`config.mk`:
```
export PLATFORM = ihp-sg13g2
export DESIGN_NAME = pipeline_debug_ctrl
export DESIGN_NICKNAME = d
export VERILOG_FILES = /design/src/rtl/pipeline_debug_ctrl.sv
export SDC_FILE = /design/constraint.sdc
export NUM_CORES = 1
export LEC_CHECK = 0
export BUFFER_PORTS_ARGS = -buffer_cell sg13g2_buf_2
export CORE_AREA = 35 35 188 191
export DETAILED_ROUTE_END_ITERATION = 8
export DIE_AREA = 0 0 223 226
export GPL_ROUTABILITY_DRIVEN = 1
export PLACE_DENSITY_LB_ADDON = 0.2
export SLEW_MARGIN = 30
export SYNTH_ARGS = -nofsm -noshare
export SYNTH_HDL_FRONTEND = slang
export SYNTH_SLANG_ARGS = --single-unit
export TNS_END_PERCENT = 50
```
`constraint.sdc`:
```
create_clock -name clk -period 3.6 [get_ports clk]
set_input_delay 0.18 -clock clk [delete_from_list [all_inputs] [get_ports clk]]
set_output_delay 0.18 -clock clk [all_outputs]
set_load 0.05 [all_outputs]
```
`src/rtl/pipeline_debug_ctrl.sv`:
```
// Run-control and snapshot engine for the pipelined MIPS core: free-run, N-cycle step,
// PC breakpoint, halt, and a byte-serial dump of register/memory/PC words over UART.
module pipeline_debug_ctrl #(
  parameter int DATA_W   = 32,
  parameter int NUM_REGS = 32,
  parameter int NUM_MEM  = 5,
  parameter int STEP_W   = 16,
  localparam int SEL_W   = $clog2(NUM_REGS + NUM_MEM + 1)
) (
  input  logic              clk,
  input  logic              rst_n,
  input  logic              rx_valid,
  input  logic [7:0]        rx_data,
  input  logic              tx_ready,
  output logic              tx_valid,
  output logic [7:0]        tx_data,
  input  logic [DATA_W-1:0] pc,
  output logic [SEL_W-1:0]  snap_sel,
  input  logic [DATA_W-1:0] snap_data,
  output logic              enable,
  output logic              enable_pc,
  output logic              halted
);
  localparam int DB  = DATA_W / 8;
  localparam int SB  = STEP_W / 8;
  localparam int AB  = (DB > SB) ? DB : SB;
  localparam int AW  = AB * 8;
  localparam int ACW = $clog2(AB + 1);
  localparam int BCW = $clog2(DB + 1);
  localparam logic [SEL_W-1:0] SEL_LAST = SEL_W'(NUM_REGS + NUM_MEM);

  localparam logic [7:0] CMD_C = 8'h63;
  localparam logic [7:0] CMD_S = 8'h73;
  localparam logic [7:0] CMD_B = 8'h62;
  localparam logic [7:0] CMD_X = 8'h78;
  localparam logic [7:0] CMD_D = 8'h64;
  localparam logic [7:0] CMD_H = 8'h68;

  typedef enum logic [2:0] {S_IDLE, S_ARG, S_RUN, S_STEP, S_DUMP} state_t;
  state_t state, state_next;

  logic              arg_is_step;
  logic [ACW-1:0]    arg_cnt;
  logic [AW-1:0]     arg_shift;
  logic [AW-1:0]     arg_val;
  logic              bp_valid;
  logic [DATA_W-1:0] bp_addr;
  logic [STEP_W-1:0] step_cnt;
  logic              first;
  logic              load;
  logic [BCW-1:0]    byte_cnt;
  logic [DATA_W-1:0] shift;

  logic rx_halt, arg_last, arg_done, bp_hit, xfer, byte_last, sel_last, run_en;

  assign rx_halt   = rx_valid && (rx_data == CMD_H);
  assign arg_val   = AW'({arg_shift, rx_data});
  assign arg_last  = arg_cnt == (arg_is_step ? ACW'(SB - 1) : ACW'(DB - 1));
  assign arg_done  = rx_valid && arg_last;
  // first masks the match on the first RUN cycle so 'c' from a breakpoint PC advances
  assign bp_hit    = bp_valid && (pc == bp_addr) && !first;
  assign xfer      = tx_valid && tx_ready;
  assign byte_last = byte_cnt == BCW'(DB - 1);
  assign sel_last  = snap_sel == SEL_LAST;
  assign tx_data   = shift[DATA_W-1 -: 8];

  always_ff @(posedge clk or negedge rst_n) begin
    if (!rst_n) state <= S_IDLE;
    else        state <= state_next;
  end

  always_comb begin
    state_next = state;
    case (state)
      S_IDLE: if (rx_valid) begin
        case (rx_data)
          CMD_C:        state_next = S_RUN;
          CMD_S, CMD_B: state_next = S_ARG;
          CMD_D:        state_next = S_DUMP;
          default:      state_next = S_IDLE;
        endcase
      end
      S_ARG: if (arg_done) begin
        if (arg_is_step && (arg_val[STEP_W-1:0] != '0)) state_next = S_STEP;
        else                                            state_next = S_IDLE;
      end
      S_RUN:   if (rx_halt || bp_hit) state_next = S_IDLE;
      S_STEP:  if (rx_halt || (step_cnt == STEP_W'(1))) state_next = S_IDLE;
      S_DUMP:  if (xfer && byte_last && sel_last) state_next = S_IDLE;
      default: state_next = S_IDLE;
    endcase
  end

  always_comb begin
    run_en = 1'b0;
    halted = 1'b0;
    case (state)
      S_IDLE:  halted = 1'b1;
      S_RUN:   run_en = !bp_hit;
      S_STEP:  run_en = 1'b1;
      default: run_en = 1'b0;
    endcase
    enable    = run_en;
    enable_pc = run_en;
  end

  always_ff @(posedge clk or negedge rst_n) begin
    if (!rst_n) begin
      arg_is_step <= 1'b0;
      arg_cnt     <= '0;
      arg_shift   <= '0;
      bp_valid    <= 1'b0;
      bp_addr     <= '0;
      step_cnt    <= '0;
      first       <= 1'b1;
      load        <= 1'b0;
      byte_cnt    <= '0;
      shift       <= '0;
      tx_valid    <= 1'b0;
      snap_sel    <= '0;
    end else begin
      first <= (state != S_RUN);
      case (state)
        S_IDLE: if (rx_valid) begin
          if (rx_data == CMD_S || rx_data == CMD_B) begin
            arg_is_step <= (rx_data == CMD_S);
            arg_cnt     <= '0;
            arg_shift   <= '0;
          end
          if (rx_data == CMD_X) bp_valid <= 1'b0;
          if (rx_data == CMD_D) begin
            load     <= 1'b1;
            snap_sel <= '0;
            byte_cnt <= '0;
          end
        end
        S_ARG: if (rx_valid) begin
          arg_shift <= arg_val;
          arg_cnt   <= arg_cnt + 1'b1;
          if (arg_last) begin
            if (arg_is_step) begin
              step_cnt <= arg_val[STEP_W-1:0];
            end else begin
              bp_addr  <= arg_val[DATA_W-1:0];
              bp_valid <= 1'b1;
            end
          end
        end
        S_STEP: step_cnt <= rx_halt ? '0 : step_cnt - 1'b1;
        S_DUMP: begin
          // load cycle: snap_sel has been stable for a full cycle before capture
          if (load) begin
            shift    <= snap_data;
            tx_valid <= 1'b1;
            byte_cnt <= '0;
            load     <= 1'b0;
          end else if (xfer) begin
            if (byte_last) begin
              tx_valid <= 1'b0;
              if (sel_last) begin
                snap_sel <= '0;
              end else begin
                snap_sel <= snap_sel + 1'b1;
                load     <= 1'b1;
              end
            end else begin
              shift    <= shift << 8;
              byte_cnt <= byte_cnt + 1'b1;
            end
          end
        end
        default: ;
      endcase
    end
  end
endmodule

```
==> flow_summary.json, run 1 <==
{
  "synth_nets": 747,
  "synth_ff_type": "dfrbpq_1",
  "post-route-period-util": 0.525,
  "yosysWarnings": 1,
  "rsz0062_at_grt": "no",
  "overflow": 0,
  "slew_headroom": 0.819,
  "seqPwrFrac": 0.482,
  "start_kind": "flip-flop",
  "synth_most_common_cell": "dfrbpq_1",
  "drv_fanout": 1,
  "synth_seq_area_share": 0.527,
  "row_count": 40,
  "hold_start": "snap_data[24]",
  "clockRootBuffer": "buf_8",
  "route.detailed.drc": 0,
  "max_cap_violations": 0,
  "cts_setup_buffers": 0,
  "ant_nets": 0,
  "period_minus_slack_ns": 1.89,
  "crit_arrival_ns": 1.71,
  "ys_ff_latch": 124,
  "synthDistinctLibCells": 35,
  "first_pass_iters": 4,
  "finalMaxSlewViolations": 0,
  "syn_area_um2": 11500,
  "timing.rr.end": "bp_addr[17]",
  "p_int_mw": 3.64,
  "power.share.switching": 0.212,
  "area_growth_pct": 20.6,
  "core_um2": 23100,
  "pwr-share-comb": 0.120,
  "insertion_delay_ns": 0.37,
  "fmaxAchievable_mhz": 529,
  "synth_top_area_frac": 0.527,
  "fin_tns_setup_ns": 0,
  "die_w_um": 223,
  "violations": "max-fanout violations",
  "port_buffers": 93,
  "dp_slack_ns": 1.69,
  "hold_class": "in2reg",
  "cts_tree": "built",
  "cp-startpoint": "bp_addr[31]",
  "worstPathMaxFanout": 2,
  "p_leak_nw": 667,
  "die_h_um": 226,
  "via_per_inst": 6.25,
  "antenna_found_initial": 0,
  "tightest_slew_ns": 0.454,
  "h-tree-depth": 5,
  "dp_hpwl_mm": 18.2,
  "first_iter_violations": 263,
  "post_drt_wl_per_cell_um": 28.4,
  "status": "finished, violations left",
  "p_total_mw": 4.62,
  "grt_pass1_vias": 5409,
  "grt_max_degree": 17,
  "cts_resized": 0,
  "vias": 5222,
  "power.density_nw_per_um2": 333,
  "avgSynthCellArea_um2": 17.2,
  "routed_wl_mm": 23.7,
  "gp_congestion": 0.524,
  "cts-buffers-inserted": 49,
  "grt_usage": 0.0618,
  "min_to": "shift[24]",
  "synthCells": 671,
  "io_pins": 94,
  "antennaDiodeCount": 0,
  "clkTransAtPathRegs_ns": 0.02,
  "end_kind": "output pin",
  "clock_skew_ns": 0.00595,
  "cp.required_ns": 3.42,
  "r2r_setup_slack_ns": 1.81,
  "start_util": 0.499,
  "worst_r2r_path_depth": 7,
  "drive_above_1_share": 0.182,
  "path_class": "reg2out",
  "clock_sinks": 124,
  "clkPwrFrac": 0.399,
  "yosysTopAreaCell": "dfrbpq_1",
  "switchingPower_mw": 0.981,
  "setup_slack_ns": 1.71,
  "taps": 0,
  "setup_viol": 0,
  "hold_viol_final": 0,
  "cts.path.max_buffers": 3,
  "r2r-start": "state[0]",
  "die_area_um2": 50400,
  "grt_pass1_wl_mm": 35.8,
  "layout.nets": 909,
  "holdPathStages": 3,
  "synthTopCellsByCount": "dfrbpq_1, o21ai_1, a21oi_1, nand2_1, nor2_1",
  "synth_area_leaders": "dfrbpq_1, o21ai_1, a21oi_1, mux2_1, xnor2_1",
  "peakVddDrop_mv": 6.27
}
worst max path at each step:
stage | end | slack, ns | cells past startpoint
floorplan | arg_is_step | 2.16 | 6
global placement | arg_shift[22] | 1.77 | 12
detailed placement | arg_shift[22] | 1.69 | 12
CTS | enable_pc | 1.62 | 7
global route | enable | 1.47 | 7
finish | enable_pc | 1.71 | 7
sequential cells by signal, summed over array words and instances, names as in the netlist:
signal       count
shift           32
snap_sel         6
byte_cnt         3
load             1
arg_cnt          3
arg_shift       24
state            3
arg_is_step      1
tx_valid         1
bp_addr         32
first            1
bp_valid         1
step_cnt        16
layout by cell type (no fill, tap or decap), types with 7 or more instances in the layout:
cell / netlist / final
a22oi_1: 19 / 19
xnor2_1: 29 / 29
mux2_1: 30 / 30
nor3_1: 12 / 12
a21oi_1: 75 / 75
and4_1: 7 / 7
nand2_1: 56 / 56
buf_16: 1 / 16
dfrbpq_1: 124 / 124
nand2b_1: 7 / 7
nor2_1: 54 / 54
buf_8: 4 / 33
nand3_1: 12 / 12
o21ai_1: 76 / 76
inv_1: 22 / 26
buf_1: 27 / 64
and2_1: 7 / 7
dlygate4sd3_1: 0 / 8
nand4_1: 9 / 9
nor2b_1: 34 / 34
buf_2: 13 / 94
nor4_1: 8 / 8
power by group through the flow:
stage	registers (mW)	clock network [mW]	logic, mW
after global routing	2.24	1.92	0.612
after detailed placement	2.24	0	0.543
after CTS	2.23	1.85	0.552
after global placement	2.24	0	0.534
final	2.23	1.84	0.554
after floorplan	2.19	0	0.412
cell type report:
cell class                 instances  area (µm²)
inverter                          22         120
sequential                       124        6070
multi-input combinational        470        4730
clock buffer                      49        1500
timing repair buffer             166        1450
fill                            1204        9180
clock inverter                     4        21.8
metrics by stage:
step	utilization	cell area, µm²	instances	hold slack (ns)
global route	0.602	13900	835	0.0110
global placement	0.530	12200	774	0.266
CTS	0.602	13900	835	0.0146
detailed placement	0.530	12200	774	0.271
floorplan	-	11500	671	0.254
finish	0.602	13900	835	0.0345
worst max-delay path: stages, from the launching register on:
cell and delay, ns:
dfrbpq_1 0.19, xnor2_1 0.09, nand4_1 0.20, nor4_1 0.32, nand3_1 0.22, nor2_1 0.10, nor2_1 0.07, buf_2 0.15
cells by family (layout without fill, tap and decap cells):
kind of cell / Yosys count / after routing / share of synthesized area
xor+xnor: 35 / 35 / 0.0441
compound gates: 176 / 176 / 0.144
simple gates: 229 / 229 / 0.175
mux: 30 / 30 / 0.0472
buf+inv: 77 / 241 / 0.0624
flops: 124 / 124 / 0.527
repair_timing:
action	CTS	global route
hold endpoints to repair	8	0
hold buffers	8	0
endpoints found under the setup margin	0	0
per-layer routing:
layer,global-route usage,routed length (µm),up-vias
Metal5,0,9,-
Metal2,0.150,12600,2405
Metal1,-,-,2727
Metal3,0.101,10600,88
Metal4,0.000680,478,2
Note: power is estimated with default switching activity, not from simulation.
==> run 2, diff against run 1 <==
Settings changed: ABC_AREA set to 1, CORE_AREA 35 35 188 191 to 35 35 190 193, DIE_AREA 0 0 223 226 to 0 0 225 228.
Clock period 3.6 ns to 1.94 ns, I/O delays scaled along.
==> flow_summary.json, run 2 <==
{
  "yosysWarnings": 1,
  "synth_xor_area_frac": 0.0271,
  "fmaxAchievable_mhz": 620,
  "first_pass_iters": 4,
  "cts_resized": 0,
  "io_pins": 94,
  "avgSynthCellArea_um2": 14.9,
  "critPathSlowestCell": "nand3_1",
  "synth_comb_area_leader": "simple AND/OR/NAND/NOR gates",
  "violations": "max-fanout violations",
  "tightest_slew_ns": 0.374,
  "taps": 0,
  "overflow": 0,
  "path_class": "reg2out",
  "antennaDiodeCount": 0,
  "critical_path.top_delay_family": "simple AND/OR/NAND/NOR gates",
  "dp_slack_ns": 0.442,
  "final_common_cell": "nand2_1",
  "cts.path.max_buffers": 3,
  "grt_usage": 0.0659,
  "crit_arrival_ns": 1.52,
  "path_depth": 9,
  "peakVddDrop_mv": 17.9,
  "cp.required_ns": 1.84,
  "die_area_um2": 51300,
  "synthDistinctLibCells": 33,
  "critPathBufInv": 1,
  "synth_seq_area_share": 0.515,
  "synthCells": 790,
  "yosysTopAreaCell": "dfrbpq_1",
  "setup_viol": 0,
  "grt_pass1_wl_mm": 39.2,
  "design_area_um2": 14800,
  "synth_area_leaders": "dfrbpq_1, nand2_1, o21ai_1, inv_1, nor2_1",
  "h-tree-depth": 5,
  "die_w_um": 225,
  "antenna_found_initial": 0,
  "reg.largest.list": "bp_addr (32), shift (32), arg_shift (24)",
  "row_count": 41,
  "post-route-period-util": 0.831,
  "finalMaxSlewViolations": 0,
  "synth_nets": 866,
  "status": "finished, violations left",
  "post_drt_wl_per_cell_um": 25.6,
  "fin_tns_setup_ns": 0,
  "wl_metal2_mm": 14.1,
  "wl_metal4_um": 770,
  "worst_r2r_path_depth": 11,
  "via_per_inst": 5.73,
  "drv_fanout": 1,
  "max_cap_violations": 0,
  "timing.rr.end": "bp_addr[16]",
  "setup_slack_ns": 0.327,
  "clockRootBuffer": "buf_8",
  "insertion_delay_ns": 0.37,
  "period_minus_slack_ns": 1.61,
  "p_total_mw": 8.87,
  "cpPeakStageDelay_ns": 0.20,
  "dp_hpwl_mm": 19.5,
  "ys_ff_latch": 124,
  "hold-worst-slack_ns": 0.0204,
  "ant_nets": 0,
  "p_leak_nw": 678,
  "slew_headroom": 0.851,
  "drive_above_1_share": 0.182,
  "synth_top_area_frac": 0.515,
  "placedCellCount": 911,
  "hold_viol_final": 0,
  "grt_max_degree": 17,
  "vias": 5732,
  "synthMuxAreaShare": 0.0200,
  "final_util": 0.620,
  "routed_wl_mm": 25.6,
  "rsz0062_at_grt": "no",
  "core_um2": 24000,
  "r2r_setup_slack_ns": 0.43,
  "die_h_um": 228,
  "start_kind": "flip-flop",
  "clock_sinks": 124,
  "yosys.area_share.simple": 0.213,
  "grt_pass1_vias": 5933,
  "hold_class": "in2async",
  "clock_skew_ns": 0.00734,
  "route.detailed.drc": 0,
  "worstPathMaxFanout": 2,
  "start_util": 0.493,
  "power.density_nw_per_um2": 598,
  "gp_congestion": 0.535,
  "synth_compound_area_frac": 0.134,
  "area_growth_pct": 25.7,
  "wl_metal3_mm": 10.7,
  "synth_ff_type": "dfrbpq_1",
  "layout_common_cells": "nand2_1, o21ai_1, dfrbpq_1, inv_1, buf_2",
  "clkTransAtPathRegs_ns": 0.02,
  "worstPathCellList": "xnor2_1 > nand2_1 > nor2_1 > nand2_1 > nor2_1 > nand3_1 > nand2_1 > nand2_1 > buf_2",
  "first_iter_violations": 350,
  "synthTopCellsByCount": "nand2_1, dfrbpq_1, o21ai_1, inv_1, nor2_1",
  "end_kind": "output pin",
  "synth_most_common_cell": "nand2_1",
  "r2r-start": "state[0]",
  "layout.nets": 1074,
  "crit_top_cell": "nand2_1",
  "cp-startpoint": "bp_addr[4]",
  "port_buffers": 93,
  "placed_area_um2": 12700,
  "crit_path_end": "enable",
  "cts-buffers-inserted": 49,
  "stdcell_count": 1000,
  "cts_tree": "built",
  "syn_area_um2": 11800
}
-- run 2: layout make-up --
type	count	area [µm²]
flip-flops and latches	124	6070
fillers	1221	9110
clock inverters	4	21.8
repair buffers	193	1910
multi-input cells	520	4660
inverters	110	679
clock buffers	49	1500
-- run 2: cells by family after synthesis --
group / count (synthesis)
muxes: 13
AOI/OAI and AO/OA: 170
buffers and inverters: 146
and+or+nand+nor: 315
DFF: 124
xor gates and xnor gates: 22
-- run 2: per-layer routing --
metal | vias to the layer above | GRT usage | share of wire
Metal3 | 115 | 0.100 | 0.42
Metal4 | 0 | 0.000759 | 0.030
Metal2 | 2552 | 0.170 | 0.55
Metal5 | - | 0 | 0
Metal1 | 3065 | - | -
-- run 2: how the worst min path moves through the flow --
stage                             start      endpoint  slack, ns  cells past startpoint
final                             rst_n  arg_shift[9]       0.02                      1
after global routing      snap_data[24]     shift[24]       0.01                      4
after CTS                 snap_data[24]     shift[24]     0.0008                      4
after detailed placement    byte_cnt[2]   byte_cnt[2]       0.27                      2
after global placement     snap_data[5]      shift[5]       0.26                      3
after floorplan                   rst_n    arg_cnt[0]       0.19                      0
-- run 2: repair_timing --
action | CTS | global route
hold buffers | 36 | 0
setup buffers | 0 | 0
hold endpoints to repair | 46 | 0
-- run 2: power by group --
group / internal [mW] / switching [mW]
Sequential: 3.92 / 0.129
Combinational: 0.512 / 0.892
Clock: 2.44 / 0.970
Total: 6.88 / 1.99
==> run 3, diff against run 2 <==
Clock period 1.94 ns to 1.5 ns, I/O delays scaled along.
==> flow_summary.json, run 3 (same netlist as run 2, synthesis figures left out) <==
{
  "status": "finished, violations left",
  "violations": "max-fanout violations",
  "drv_fanout": 1,
  "clock_sinks": 124,
  "clkPwrFrac": 0.384,
  "grt_max_degree": 17,
  "hold-worst-slack_ns": 0.0119,
  "overflow": 0,
  "gp_congestion": 0.535,
  "cts-buffers-inserted": 49,
  "first_pass_iters": 5,
  "dp_hpwl_mm": 20.1,
  "critical_path.top_delay_family": "buffers and inverters",
  "clock_skew_ns": 0.0203,
  "peakVddDrop_mv": 10.1,
  "power.density_nw_per_um2": 764,
  "final_common_cell": "nand2_1",
  "r2r-start": "state[0]",
  "cp-startpoint": "state[0]",
  "p_leak_nw": 661,
  "die_area_um2": 51300,
  "cts_tree": "built",
  "setup_slack_ns": 0.0252,
  "pwr-share-comb": 0.162,
  "critPathBufInv": 5,
  "layout.nets": 1090,
  "grt_pass1_wl_mm": 40.5,
  "path_depth": 8,
  "hold_viol_final": 0,
  "ant_nets": 0,
  "core_um2": 24000,
  "max_cap_violations": 0,
  "slew_headroom": 0.883,
  "start_kind": "flip-flop",
  "crit_arrival_ns": 1.40,
  "p_int_mw": 8.94,
  "via_per_inst": 5.90,
  "clkTransAtPathRegs_ns": 0.02,
  "critPathSlowestCell": "dfrbpq_1",
  "fin_tns_setup_ns": 0,
  "worst_r2r_path_depth": 10,
  "die_h_um": 228,
  "routed_wl_mm": 26.1,
  "path_class": "reg2out",
  "finalMaxSlewViolations": 0,
  "area_growth_pct": 28.3,
  "timing.rr.end": "bp_addr[29]",
  "first_iter_violations": 260,
  "reg.largest.list": "bp_addr (32), shift (32), arg_shift (24)",
  "post-route-period-util": 0.983,
  "seqPwrFrac": 0.454,
  "vias": 5990,
  "switchingPower_mw": 2.62,
  "power.share.switching": 0.227,
  "period_minus_slack_ns": 1.47,
  "post_drt_wl_per_cell_um": 25.7,
  "p_total_mw": 11.6,
  "setup_viol": 0,
  "layout_common_cells": "nand2_1, o21ai_1, dfrbpq_1, buf_2, inv_1",
  "crit_path_end": "enable_pc",
  "port_buffers": 93,
  "route.detailed.drc": 0,
  "antennaDiodeCount": 0,
  "rsz0062_at_grt": "yes",
  "worstPathMaxFanout": 7,
  "worstPathCellList": "inv_4 > nor2_1 > inv_2 > nor2_1 > inv_2 > buf_1 > nand2_2 > buf_8",
  "row_count": 41,
  "hold_class": "in2reg",
  "h-tree-depth": 5,
  "final_util": 0.632,
  "io_pins": 94,
  "die_w_um": 225,
  "antenna_found_initial": 0,
  "grt_usage": 0.0671,
  "clockRootBuffer": "buf_8",
  "cp.required_ns": 1.42,
  "insertion_delay_ns": 0.38,
  "fillers": 1218,
  "r2r_setup_slack_ns": 0.12,
  "cpPeakStageDelay_ns": 0.24,
  "start_util": 0.493,
  "drive_above_1_share": 0.213,
  "tightest_slew_ns": 0.294,
  "end_kind": "output pin",
  "taps": 0,
  "fmaxAchievable_mhz": 678,
  "cts.path.max_buffers": 3,
  "grt_pass1_vias": 6074,
  "dp_slack_ns": 0.104
}
run 3: how the worst min path moves through the flow:
stage	startpoint	end	slack (ns)	depth (start not counted)
global route	tx_ready	snap_sel[0]	0.009	5
finish	tx_ready	snap_sel[0]	0.01	5
CTS	tx_ready	snap_sel[0]	0.01	5
detailed placement	snap_data[2]	shift[2]	0.24	3
global placement	snap_data[4]	shift[4]	0.24	3
floorplan	rst_n	arg_cnt[0]	0.17	0
run 3: power by group through the flow:
stage	Clock, mW	Combinational [mW]	Sequential, mW
final	4.44	1.87	5.25
after global routing	4.64	2.06	5.29
after CTS	4.46	1.86	5.25
after detailed placement	0	1.78	5.28
after global placement	0	1.73	5.26
after floorplan	0	1.16	5.36
run 3: final cells by class:
class / count / area [µm²] / area share
flip-flops and latches: 124 / 6090 / 0.402
repair buffers: 209 / 2110 / 0.139
clock buffers: 49 / 1500 / 0.0993
clock inverters: 4 / 21.8 / 0.00144
multi-input cells: 520 / 4740 / 0.313
inverters: 110 / 682 / 0.0451
run 3: per-layer routing:
| layer | vias up | global-route usage | wire, µm |
|---|---|---|---|
| Metal5 | - | 0 | 23 |
| Metal4 | 2 | 0 | 769 |
| Metal3 | 143 | 0.100 | 10800 |
| Metal2 | 2754 | 0.176 | 14500 |
| Metal1 | 3091 | - | - |
run 3: worst reg2reg max path: stages (launching register included):
cell and delay, ns:
dfrbpq_1 0.24, inv_4 0.04, nor2_1 0.07, inv_2 0.05, nor2_2 0.13, inv_2 0.07
nor2_2 0.07, nand3b_1 0.14, buf_4 0.13, buf_1 0.16, mux2_1 0.17
run 3: through the flow:
| step | instances | area, µm² |
|---|---|---|
| final | 1016 | 15100 |
| after global routing | 1016 | 15100 |
| after CTS | 1013 | 15100 |
| after detailed placement | 918 | 12800 |
| after global placement | 918 | 12800 |
| after floorplan | 790 | 11800 |
run 3: repair_timing:
item / in CTS / in global routing
endpoints found under the hold margin: 54 / 0
cloned: 0 / 0
gates resized for setup: 15 / 18
setup buffers: 1 / 3
pin swaps: 1 / 9
setup endpoints to repair: 2 / 9
hold buffers: 41 / 0
